<file path="src/rtl/nib_sub_seq.sv">
// Serial subtractor: computes a - b - bin one nibble per clock, LSB first,
// through a single 4-bit subtract slice, then publishes d/bout/ov at once.
module nib_sub_seq #(
  parameter  int unsigned NIBBLES = 4,
  localparam int unsigned W       = 4 * NIBBLES
) (
  input  logic         clk,
  input  logic         rst_n,
  input  logic         start,
  input  logic [W-1:0] a,
  input  logic [W-1:0] b,
  input  logic         bin,
  output logic         busy,
  output logic         done,
  output logic [W-1:0] d,
  output logic         bout,
  output logic         ov
);

  localparam int unsigned IDXW = $clog2(NIBBLES) + 1;

  typedef enum logic [1:0] {
    IDLE = 2'b00,
    RUN  = 2'b01,
    DONE = 2'b10
  } state_t;

  state_t          state;
  state_t          next_state;
  logic [W-1:0]    a_reg;
  logic [W-1:0]    b_reg;
  logic            borrow_reg;
  logic [IDXW-1:0] idx;
  logic [W-1:0]    shadow;

  logic [3:0]      a_nib_c;
  logic [3:0]      b_nib_c;
  logic [4:0]      diff_c;
  logic [W-1:0]    shadow_c;
  logic            last_c;
  logic            ov_c;
  logic            accept_c;

  // Nibble select, 4-bit subtract slice and shadow merge.
  always_comb begin
    a_nib_c  = '0;
    b_nib_c  = '0;
    shadow_c = shadow;
    for (int i = 0; i < int'(NIBBLES); i++) begin
      if (idx == IDXW'(i)) begin
        a_nib_c = a_reg[4*i +: 4];
        b_nib_c = b_reg[4*i +: 4];
      end
    end
    diff_c = {1'b0, a_nib_c} - {1'b0, b_nib_c} - 5'(borrow_reg);
    for (int i = 0; i < int'(NIBBLES); i++) begin
      if (idx == IDXW'(i)) begin
        shadow_c[4*i +: 4] = diff_c[3:0];
      end
    end
    last_c = (idx == IDXW'(NIBBLES - 1));
    ov_c   = (a_reg[W-1] != b_reg[W-1]) && (shadow_c[W-1] != a_reg[W-1]);
  end

  // Next-state logic.
  always_comb begin
    next_state = state;
    accept_c   = 1'b0;
    case (state)
      IDLE: begin
        if (start) begin
          next_state = RUN;
          accept_c   = 1'b1;
        end
      end
      RUN: begin
        if (last_c) next_state = DONE;
      end
      DONE: begin
        if (start) begin
          next_state = RUN;
          accept_c   = 1'b1;
        end else begin
          next_state = IDLE;
        end
      end
      default: next_state = IDLE;
    endcase
  end

  // State register with registered status outputs.
  always_ff @(posedge clk or negedge rst_n) begin
    if (!rst_n) begin
      state <= IDLE;
      busy  <= 1'b0;
      done  <= 1'b0;
    end else begin
      state <= next_state;
      busy  <= (next_state == RUN);
      done  <= (next_state == DONE);
    end
  end

  // Operand capture, per-nibble progress and result publication.
  always_ff @(posedge clk or negedge rst_n) begin
    if (!rst_n) begin
      a_reg      <= '0;
      b_reg      <= '0;
      borrow_reg <= 1'b0;
      idx        <= '0;
      shadow     <= '0;
      d          <= '0;
      bout       <= 1'b0;
      ov         <= 1'b0;
    end else if (accept_c) begin
      a_reg      <= a;
      b_reg      <= b;
      borrow_reg <= bin;
      idx        <= '0;
      shadow     <= '0;
    end else if (state == RUN) begin
      borrow_reg <= diff_c[4];
      shadow     <= shadow_c;
      idx        <= idx + IDXW'(1);
      if (last_c) begin
        d    <= shadow_c;
        bout <= diff_c[4];
        ov   <= ov_c;
      end
    end
  end

endmodule

</file>
<file path="config.mk">
export PLATFORM = asap7
export DESIGN_NAME = nib_sub_seq
export DESIGN_NICKNAME = d
export VERILOG_FILES = /design/src/rtl/nib_sub_seq.sv
export SDC_FILE = /design/constraint.sdc
export NUM_CORES = 1
export LEC_CHECK = 0
export BUFFER_PORTS_ARGS = -buffer_cell BUFx2_ASAP7_75t_R
export CORE_MARGIN = 1
export CORE_UTILIZATION = 60
export CORNER = TC
export DETAILED_ROUTE_END_ITERATION = 10
export PLACE_DENSITY = 0.84
export SLEW_MARGIN = 20
export SYNTH_ARGS = -nofsm -noshare
export SYNTH_HDL_FRONTEND = slang
export SYNTH_SLANG_ARGS = --single-unit
</file>
<file path="constraint.sdc">
# times in ps, capacitances in fF
create_clock -name clk -period 640 [get_ports clk]
set_clock_uncertainty 5 [all_clocks]
set_input_delay 64 -clock clk [delete_from_list [all_inputs] [get_ports clk]]
set_output_delay 64 -clock clk [all_outputs]
set_load 5 [all_outputs]
</file>
==> impl_metrics.ini, run 1 <==
[die]
die_x_um = 10.9
die_y_um = 10.9
rows = 32
core-area_um2 = 76.5
io_pins = 56
start_util = 0.622
die-area_um2 = 119

[cts]
worstSkewPairLatency_ps = 66
cts_max_level = 3
cts_root_buf = BUFx2
clock_sinks = 68
cts_tree = built
cts_buffer_depth = 2
clk_pin_slew_ps = 37
cts_made_buffers = 9

[synthesis]
synth_cell_types = 33
ys_seq_area_frac = 0.542
syn_inst = 307
ys_async_sr_fraction = 1.00
ys_warn_count = 1
synth_top_area_share = 0.542
avgSynthCellArea_um2 = 0.155
synth_most_common_cell = DFFASRHQNx1
synth_top_area_cell = DFFASRHQNx1
ys_ff_latch = 68
synth_commonest_cells = DFFASRHQNx1, AO21x1, INVx1
synth_ff_type = DFFASRHQNx1
syn_area_um2 = 47.6
synthTopCellsByArea = DFFASRHQNx1, AO21x1, NOR2x1, NAND2x1, OA21x2

[worst_hold_path]
min_path_cells = 2
min_from = b[5]
hp-class = in2reg
whs_endpoint = b_reg[5]$_DFFE_PN0P_

[worst_setup_path]
crit_path_start_kind = flop
r2r_start = idx[0]$_DFFE_PN0P_
end_kind = flop
crit_arrival_ps = 529
cp_max_fo = 13
startpoint = idx[0]$_DFFE_PN0P_
crit_required_ps = 683
r2r_cells = 8
r2r_end = ov$_DFFE_PN0P_
ff2ff_setup_slack_ps = 153
criticalPathCategory = reg2reg

[cells_and_area]
final_layout_size_suffix_gt1_frac = 0.274
stdcell_count = 502
regArea_um2 = 25.8
fill_cells = 399
fin_nets = 472
area_growth_pct = 20.0
multi_input_area_um2 = 18.9
n_antenna_cell = 0

[sta]
tightest_slew_ps = 227
report.final.slew_viol_count = 0
hold_viol = 0
setup_viol = 0
relSlewSlack = 0.291
rsz0062_at_grt = no
finalSetupTns_ps = 0
fin_crit_ps = 487
max_freq_mhz = 2050
fin_crit_sh = 0.761

[detailed_routing]
dr.pass1.iters = 4
wl_um = 866
drt_iter0_markers = 115
drt-wirelength-per-cell_um = 1.73
routed-via-count = 3240
drtAntennaViolNets = 0
viasPerCell = 6.45
drc = 0

[outcome]
status = completed

[flow_run]
cap_violations = 0

[pwr]
vdd_ir_drop_max_v = 0.00444
power.density_mw_per_mm2 = 13200
leakagePower_nw = 32.8

[placement]
place_inst = 481
portBuffers = 55
hpwl_um = 641
place_congestion = 0.591

[global_route]
overflow = 0
grt_max_degree = 69
track_usage = 0.0941
grt_pass1_vias = 3084
grt_pass1_wl_um = 1440
## critical path, cell delays in order (launching register included)
cell and delay, ps:
DFFASRHQNx1 111, INVx2 45, OR3x1 56, OA22x2 33
OA211x2 41, FAx1 78, NOR3x1 37, OA211x2 35
OA31x2 26
## worst max-delay path by stage
stage / endpoint / depth (start not counted)
CTS: ov$_DFFE_PN0P_ / 8
global placement: ov$_DFFE_PN0P_ / 8
finish: ov$_DFFE_PN0P_ / 8
floorplan: ov$_DFFE_PN0P_ / 11
detailed placement: ov$_DFFE_PN0P_ / 8
global route: ov$_DFFE_PN0P_ / 8
## what timing repair did
action / CTS / global route
hold buffers: 0 / 5
setup buffers: 0 / 0
gates resized for setup: 0 / 0
hold endpoints to repair: 0 / 5
## power breakdown
part | total, W | internal [W] | switching [W]
sequential | 0.000253 | 0.000205 | 0.0000486
clock | 0.0000695 | 0.0000233 | 0.0000462
combinational | 0.000429 | 0.000185 | 0.000244
total | 0.000752 | 0.000413 | 0.000339
## placed cells by master, fill, tap and decap left out, drive strengths merged
cell	n
BUF	72
OR2	2
AND4	2
OR3	10
OA211	4
NOR3	2
AOI21	3
OAI22	10
OA31	1
AO21	43
AO221	3
AO32	7
OA21	17
INV	46
OAI21	1
OR5	1
NOR2	35
FA	3
TIEHI	68
AND3	4
NAND2	22
AO33	2
DFFASRHQN	68
AND2	7
XNOR2	1
OA22	3
XOR2	1
## cell type report
cell class / count / area share
Clock buffer: 10 / 0.0146
Clock inverter: 6 / 0.00817
Inverter: 40 / 0.0314
Multi-Input combinational cell: 184 / 0.330
Sequential cell: 68 / 0.451
Tap cell: 64 / 0.0327
Tie cell: 68 / 0.0521
Timing Repair Buffer: 62 / 0.0797
## routing by layer
metal,global-route usage,routed length (um),vias to the layer above
M4,0.0388,97,36
M1,-,-,1208
M7,0,0,-
M3,0.183,439,245
M5,0.0347,30,4
M6,0,3,0
M2,0.208,295,1747
## per-stage QoR
stage / area [um2] / hold WS (ps) / util / setup slack, ps / total power, W
2_1_floorplan: 50.5 / 37.8 / - / 222 / 0.000622
4_1_cts: 56.7 / 4.77 / 0.742 / 157 / 0.000751
6_report: 57.1 / 6.29 / 0.746 / 153 / 0.000752
3_5_place_dp: 55.4 / 52.8 / 0.725 / 164 / 0.000684
3_3_place_gp: 55.4 / 51.8 / 0.725 / 176 / 0.000675
5_1_grt: 57.1 / 0.0836 / 0.746 / 137 / 0.000779
## kinds of logic after synthesis
group | Yosys count | share of synthesized area
xor gates and xnor gates | 2 | 0.00674
AOI/OAI and AO/OA | 94 | 0.212
and+or+nand+nor | 85 | 0.164
buffers and inverters | 54 | 0.0616
DFF | 68 | 0.542
adders and majority gates | 3 | 0.0129
other | 1 | 0.000919
Note: power is estimated with default switching activity, not from simulation.
==> run 2, diff against run 1 <==
--- a/config.mk
+++ b/config.mk
@@ -5,12 +5,13 @@
 export SDC_FILE = /design/constraint.sdc
 export NUM_CORES = 1
 export LEC_CHECK = 0
+export ABC_AREA = 1
 export BUFFER_PORTS_ARGS = -buffer_cell BUFx2_ASAP7_75t_R
 export CORE_MARGIN = 1
-export CORE_UTILIZATION = 60
+export CORE_UTILIZATION = 52
 export CORNER = TC
 export DETAILED_ROUTE_END_ITERATION = 10
-export PLACE_DENSITY = 0.84
+export PLACE_DENSITY = 0.77
 export SLEW_MARGIN = 20
 export SYNTH_ARGS = -nofsm -noshare
 export SYNTH_HDL_FRONTEND = slang
==> constraint.sdc (replaced) <==
# times in ps, capacitances in fF
create_clock -name clk -period 405 [get_ports clk]
set_clock_uncertainty 5 [all_clocks]
set_input_delay 40.5 -clock clk [delete_from_list [all_inputs] [get_ports clk]]
set_output_delay 40.5 -clock clk [all_outputs]
set_load 5 [all_outputs]
==> impl_metrics.ini, run 2 <==
[outcome]
status = finished with violations
violations = setup timing

[cells_and_area]
final_layout_size_suffix_gt1_frac = 0.343
multi_input_area_um2 = 22.2
final_common_cell = BUFx2
n_antenna_cell = 0
fill_cells = 518
fin_nets = 599
regArea_um2 = 26.2
area_growth_pct = 31.1
final_cell_mix = BUFx2, DFFASRHQNx1, TIEHIx1

[sta]
max_freq_mhz = 2400
report.final.slew_viol_count = 0
hold_viol = 0
hold_ws_ps = 4.41
tightest_slew_ps = 229
setup_viol = 6
rsz0062_at_grt = yes
finalSetupTns_ps = -43.1
fin_ws_ps = -12.2
fin_crit_ps = 417
fin_crit_sh = 1.03
relSlewSlack = 0.284

[cts]
worstSkewPairLatency_ps = 63
cts_made_buffers = 9
cts_buffer_depth = 2
cts_root_buf = BUFx2
cts_max_level = 3
cts_tree = built
clk_pin_slew_ps = 36
clock_sinks = 69

[synthesis]
synth_adder_area_share = 0.0117
avgSynthCellArea_um2 = 0.146
synthTopCellsByArea = DFFASRHQNx1, AO21x1, NOR2x1, INVx1, NAND2x1
synth_xor_area_frac = 0.00642
ys_seq_area_frac = 0.501
ys_async_sr_fraction = 1.00
syn_area_um2 = 52.2
ys_warn_count = 1
synth_top_area_share = 0.501
synth_top_area_cell = DFFASRHQNx1
synth_comb_area_leader = simple AND/OR/NAND/NOR gates
ys_ff_latch = 69
syn_inst = 359
synth_most_common_cell = DFFASRHQNx1
synth_commonest_cells = DFFASRHQNx1, AO21x1, NOR2x1
synth_ff_type = DFFASRHQNx1
synth_compound_area_frac = 0.190
synth-simple-area-share = 0.217
synth_cell_types = 30

[detailed_routing]
dr.pass1.iters = 4
viasPerCell = 6.01
wl_um = 1040
drtAntennaViolNets = 0
routed-via-count = 3830
drc = 0
drt_iter0_markers = 127
drt-wirelength-per-cell_um = 1.62

[worst_setup_path]
cp_max_fo = 7
criticalPathCategory = reg2reg
ff2ff_setup_slack_ps = -12
r2r_end = ov$_DFFE_PN0P_
crit_path_start_kind = flop
r2r_cells = 15
crit_arrival_ps = 458
r2r_start = idx[0]$_DFFE_PN0P_
crit_required_ps = 445
end_kind = flop

[worst_hold_path]
whs_endpoint = b_reg[7]$_DFFE_PN0P_
min_from = b[7]
min_path_cells = 3
hp-class = in2reg

[placement]
portBuffers = 55
hpwl_um = 754
place_congestion = 0.533

[die]
start_util = 0.538
io_pins = 56
die-area_um2 = 145
rows = 36
die_y_um = 12.0
core-area_um2 = 97.1
die_x_um = 12.0

[pwr]
power.density_mw_per_mm2 = 19800
leakagePower_nw = 44.6
vdd_ir_drop_max_v = 0.00750

[global_route]
overflow = 0
track_usage = 0.0880
grt_pass1_vias = 3584
grt_pass1_wl_um = 1670
grt_max_degree = 70

[flow_run]
cap_violations = 0
## run 2: cell types whose count changed after synthesis, moves of 4 or more
cell     before  now
NOR3x1        2    6
INVx1        38   50
OA21x2       17   13
AO21x1       43   53
AND3x1        4   15
OAI22x1      10    6
NOR2x2        0    5
OR3x1        10    3
NOR2x1       35   53
## run 2: per-stage QoR
step           setup WS (ps)  cells  utilization  cell area (um2)  power, W
6_report               -12.2    637        0.705             68.5   0.00135
5_1_grt                -29.3    637        0.705             68.5   0.00141
4_1_cts                -11.5    616        0.689             66.9   0.00134
3_5_place_dp           -12.1    569        0.647             62.8   0.00120
3_3_place_gp           -3.19    569        0.647             62.8   0.00119
2_1_floorplan          -39.8    427            -             55.3   0.00103
## run 2: routing by layer
| metal | share of wire | wire length [um] | up-vias | track usage |
|---|---|---|---|---|
| M1 | - | - | 1490 | - |
| M2 | 0.36 | 375 | 2097 | 0.203 |
| M3 | 0.51 | 526 | 213 | 0.178 |
| M4 | 0.099 | 102 | 30 | 0.0288 |
| M5 | 0.029 | 30 | 0 | 0.0222 |
| M6 | 0 | 0 | 0 | 0 |
| M7 | 0 | 0 | - | 0 |
## run 2: worst max-delay path by stage
stage	to	start
after global placement	shadow[15]$_DFFE_PN0P_	idx[2]$_DFFE_PN0P_
after CTS	ov$_DFFE_PN0P_	idx[2]$_DFFE_PN0P_
final	ov$_DFFE_PN0P_	idx[0]$_DFFE_PN0P_
after detailed placement	ov$_DFFE_PN0P_	idx[2]$_DFFE_PN0P_
after floorplan	ov$_DFFE_PN0P_	idx[1]$_DFFE_PN0P_
after global routing	ov$_DFFE_PN0P_	idx[0]$_DFFE_PN0P_
## run 2: power by group
group | internal, W | leakage [nW] | switching, W
logic | 0.000374 | 31.0 | 0.000450
registers | 0.000328 | 11.6 | 0.0000692
clock network | 0.0000636 | 1.93 | 0.0000693
total | 0.000765 | 44.6 | 0.000589
## run 2: area by class of cell
type	instances	share of cell area
flip-flops and latches	69	0.382
inverters	53	0.0356
multi-input cells	220	0.325
well taps	72	0.0307
clock buffers	14	0.0217
repair buffers	138	0.159
tie cells	69	0.0441
clock inverters	2	0.00213
## run 2: cells by family after synthesis
logic type               Yosys count
other                              1
flip-flops                        69
AND/OR/NAND/NOR                  118
AO/OA/AOI/OAI                     97
adder cells (fa/ha/maj)            3
buffers and inverters             69
XOR/XNOR                           2
## run 2: timing repair
action / CTS / global route
resized for setup: 1 / 2
pin swaps: 4 / 4
endpoints found under the setup margin: 6 / 19
hold buffers: 27 / 18
setup buffers: 4 / 3
hold endpoints to repair: 27 / 18
## run 2: critical path, stage by stage, from the launching register on
cell,delay (ps)
DFFASRHQNx1,68
BUFx6f,28
INVx2,14
NOR2x2,14
INVx4,13
OA22x2,23
OA21x2,21
OA21x2,24
FAx1,25
FAx1,29
INVx1,20
AOI21x1,22
XOR2x1,34
AOI21x1,19
AND2x2,25
OAI21x1,12
==> run 3, diff against run 2 <==
--- a/config.mk
+++ b/config.mk
@@ -8,10 +8,10 @@
 export ABC_AREA = 1
 export BUFFER_PORTS_ARGS = -buffer_cell BUFx2_ASAP7_75t_R
 export CORE_MARGIN = 1
-export CORE_UTILIZATION = 52
+export CORE_UTILIZATION = 60
 export CORNER = TC
 export DETAILED_ROUTE_END_ITERATION = 10
-export PLACE_DENSITY = 0.77
+export PLACE_DENSITY = 0.83
 export SLEW_MARGIN = 20
 export SYNTH_ARGS = -nofsm -noshare
 export SYNTH_HDL_FRONTEND = slang
==> constraint.sdc (replaced) <==
# times in ps, capacitances in fF
create_clock -name clk -period 541 [get_ports clk]
set_clock_uncertainty 5 [all_clocks]
set_input_delay 54.1 -clock clk [delete_from_list [all_inputs] [get_ports clk]]
set_output_delay 54.1 -clock clk [all_outputs]
set_load 5 [all_outputs]
==> impl_metrics.ini, run 3 (same netlist as run 2, synthesis figures left out) <==
[detailed_routing]
wl_um = 998
m3_wirelength_um = 500
routed-wl-m4_um = 120
drc = 0
drtAntennaViolNets = 0
drt-wirelength-per-cell_um = 1.73
wirelength_m2_um = 350
drt_iter0_markers = 66
dr.pass1.iters = 4
routed-via-count = 3620
viasPerCell = 6.27

[sta]
max_freq_mhz = 2010
fin_crit_sh = 0.920
relSlewSlack = 0.515
setup_viol = 0
hold_viol = 0
tightest_slew_ps = 155
report.final.slew_viol_count = 0
hold_ws_ps = 2.43
rsz0062_at_grt = no
fin_crit_ps = 498
finalSetupTns_ps = 0

[worst_setup_path]
crit_family = compound AO/OA/AOI/OAI gates
end_kind = flop
crit_path_start_kind = flop
criticalPathCategory = reg2reg
worst_path_max_delay_cell = DFFASRHQNx1
critPathBufInv = 3
crit_required_ps = 581
cpPeakStageDelay_ps = 92
worstPathCellList = BUFx3 > NOR2x2 > INVx1 > OA22x2 > OA21x2 > OA21x2 > FAx1 > FAx1 > INVx1 > AOI21x1 > XOR2x1 > AOI21x1 > AND2x2 > OAI21x1
cp_max_fo = 9
crit_arrival_ps = 538

[cells_and_area]
final_cell_mix = BUFx2, DFFASRHQNx1, TIEHIx1
final_layout_size_suffix_gt1_frac = 0.263
multi_input_area_um2 = 22.2
fill_cells = 466
fin_nets = 545
area_growth_pct = 21.1
regArea_um2 = 26.2
n_antenna_cell = 0
final_common_cell = BUFx2

[pwr]
comb_power_share = 0.587
seqPwrFrac = 0.323
p_int_w = 0.000505
leakagePower_nw = 37.7
p_sw_w = 0.000424
p_sw_frac = 0.456
power.density_mw_per_mm2 = 14700
pwr-share-clk = 0.090
vdd_ir_drop_max_v = 0.00433

[die]
start_util = 0.613
die-area_um2 = 128
rows = 34
die_y_um = 11.3
core-area_um2 = 85.3
io_pins = 56
die_x_um = 11.3

[cts]
clk_pin_slew_ps = 32
cts_tree = built
cts_max_level = 3
cts_buffer_depth = 2
worstSkewPairLatency_ps = 64
cts_root_buf = BUFx2
cts_setup_buffers = 0
cts_made_buffers = 9
clock_sinks = 69
ctsResizeCount = 0

[worst_hold_path]
hp-class = in2async

[placement]
place_congestion = 0.547
portBuffers = 55
hpwl_um = 743

[outcome]
status = completed

[global_route]
grt_util_m2 = 0.218
grt_use_m4 = 0.0395
track_usage = 0.0990
grt_pass1_wl_um = 1580
grt_max_degree = 43
m3_usage = 0.202
busiest_layer = M2
grt_pass1_vias = 3395
overflow = 0

[flow_run]
cap_violations = 0
-- run 3: changes by cell type in the layout (fill, tap and decap cells not counted), moves of 2 or more --
| cell | delta |
|---|---|
| BUFx6f | -4 |
| INVx3 | -2 |
| INVx1 | +2 |
| BUFx2 | -24 |
| BUFx3 | -24 |
-- run 3: final cells by class --
type                    count  area share
clock inverters             1     0.00115
repair buffers             84      0.0989
inverters                  53      0.0373
flip-flops and latches     69       0.414
tie cells                  69      0.0477
well taps                  68      0.0314
multi-input cells         220       0.351
clock buffers              13      0.0187
-- run 3: repair_timing --
item                                    4_1_cts  5_1_grt
hold endpoints to repair                      7       13
hold buffers                                  7       13
endpoints found under the setup margin        0        0
-- run 3: power groups by stage --
stage | Combinational, W | Clock (W) | Sequential [W]
3_5_place_dp | 0.000541 | 0 | 0.000304
5_1_grt | 0.000568 | 0.0000882 | 0.000303
3_3_place_gp | 0.000534 | 0 | 0.000304
4_1_cts | 0.000543 | 0.0000834 | 0.000300
2_1_floorplan | 0.000474 | 0 | 0.000292
6_report | 0.000546 | 0.0000838 | 0.000300
-- run 3: worst paths after layout --
check / start / end / slack [ps] / cells after the start
setup / recovery: idx[0]$_DFFE_PN0P_ / ov$_DFFE_PN0P_ / 43 / 14
hold / removal: rst_n / d[1]$_DFFE_PN0P_ / 2 / 1
setup reg to reg: idx[0]$_DFFE_PN0P_ / ov$_DFFE_PN0P_ / 43 / 14
hold reg to reg: shadow[11]$_DFFE_PN0P_ / shadow[11]$_DFFE_PN0P_ / 53 / 1
max in group asynchronous: rst_n / a_reg[7]$_DFFE_PN0P_ / 398 / 2
min in group clk: a[13] / a_reg[13]$_DFFE_PN0P_ / 14 / 3
-- run 3: per-layer routing --
| metal | share of wire | vias up |
|---|---|---|
| M1 | - | 1380 |
| M2 | 0.35 | 1942 |
| M3 | 0.50 | 263 |
| M4 | 0.12 | 35 |
| M5 | 0.026 | 0 |
| M6 | 0 | 0 |
| M7 | 0 | - |
-- run 3: metrics by stage --
step	setup slack [ps]	instance area, um2	total power [W]	cells	utilization
after floorplan	67.8	55.2	0.000766	427	-
after global placement	61.5	60.5	0.000838	543	0.710
after detailed placement	47.4	60.5	0.000845	543	0.710
after CTS	47.0	62.3	0.000925	564	0.731
after global routing	27.9	63.2	0.000960	577	0.742
final	43.3	63.2	0.000930	577	0.742
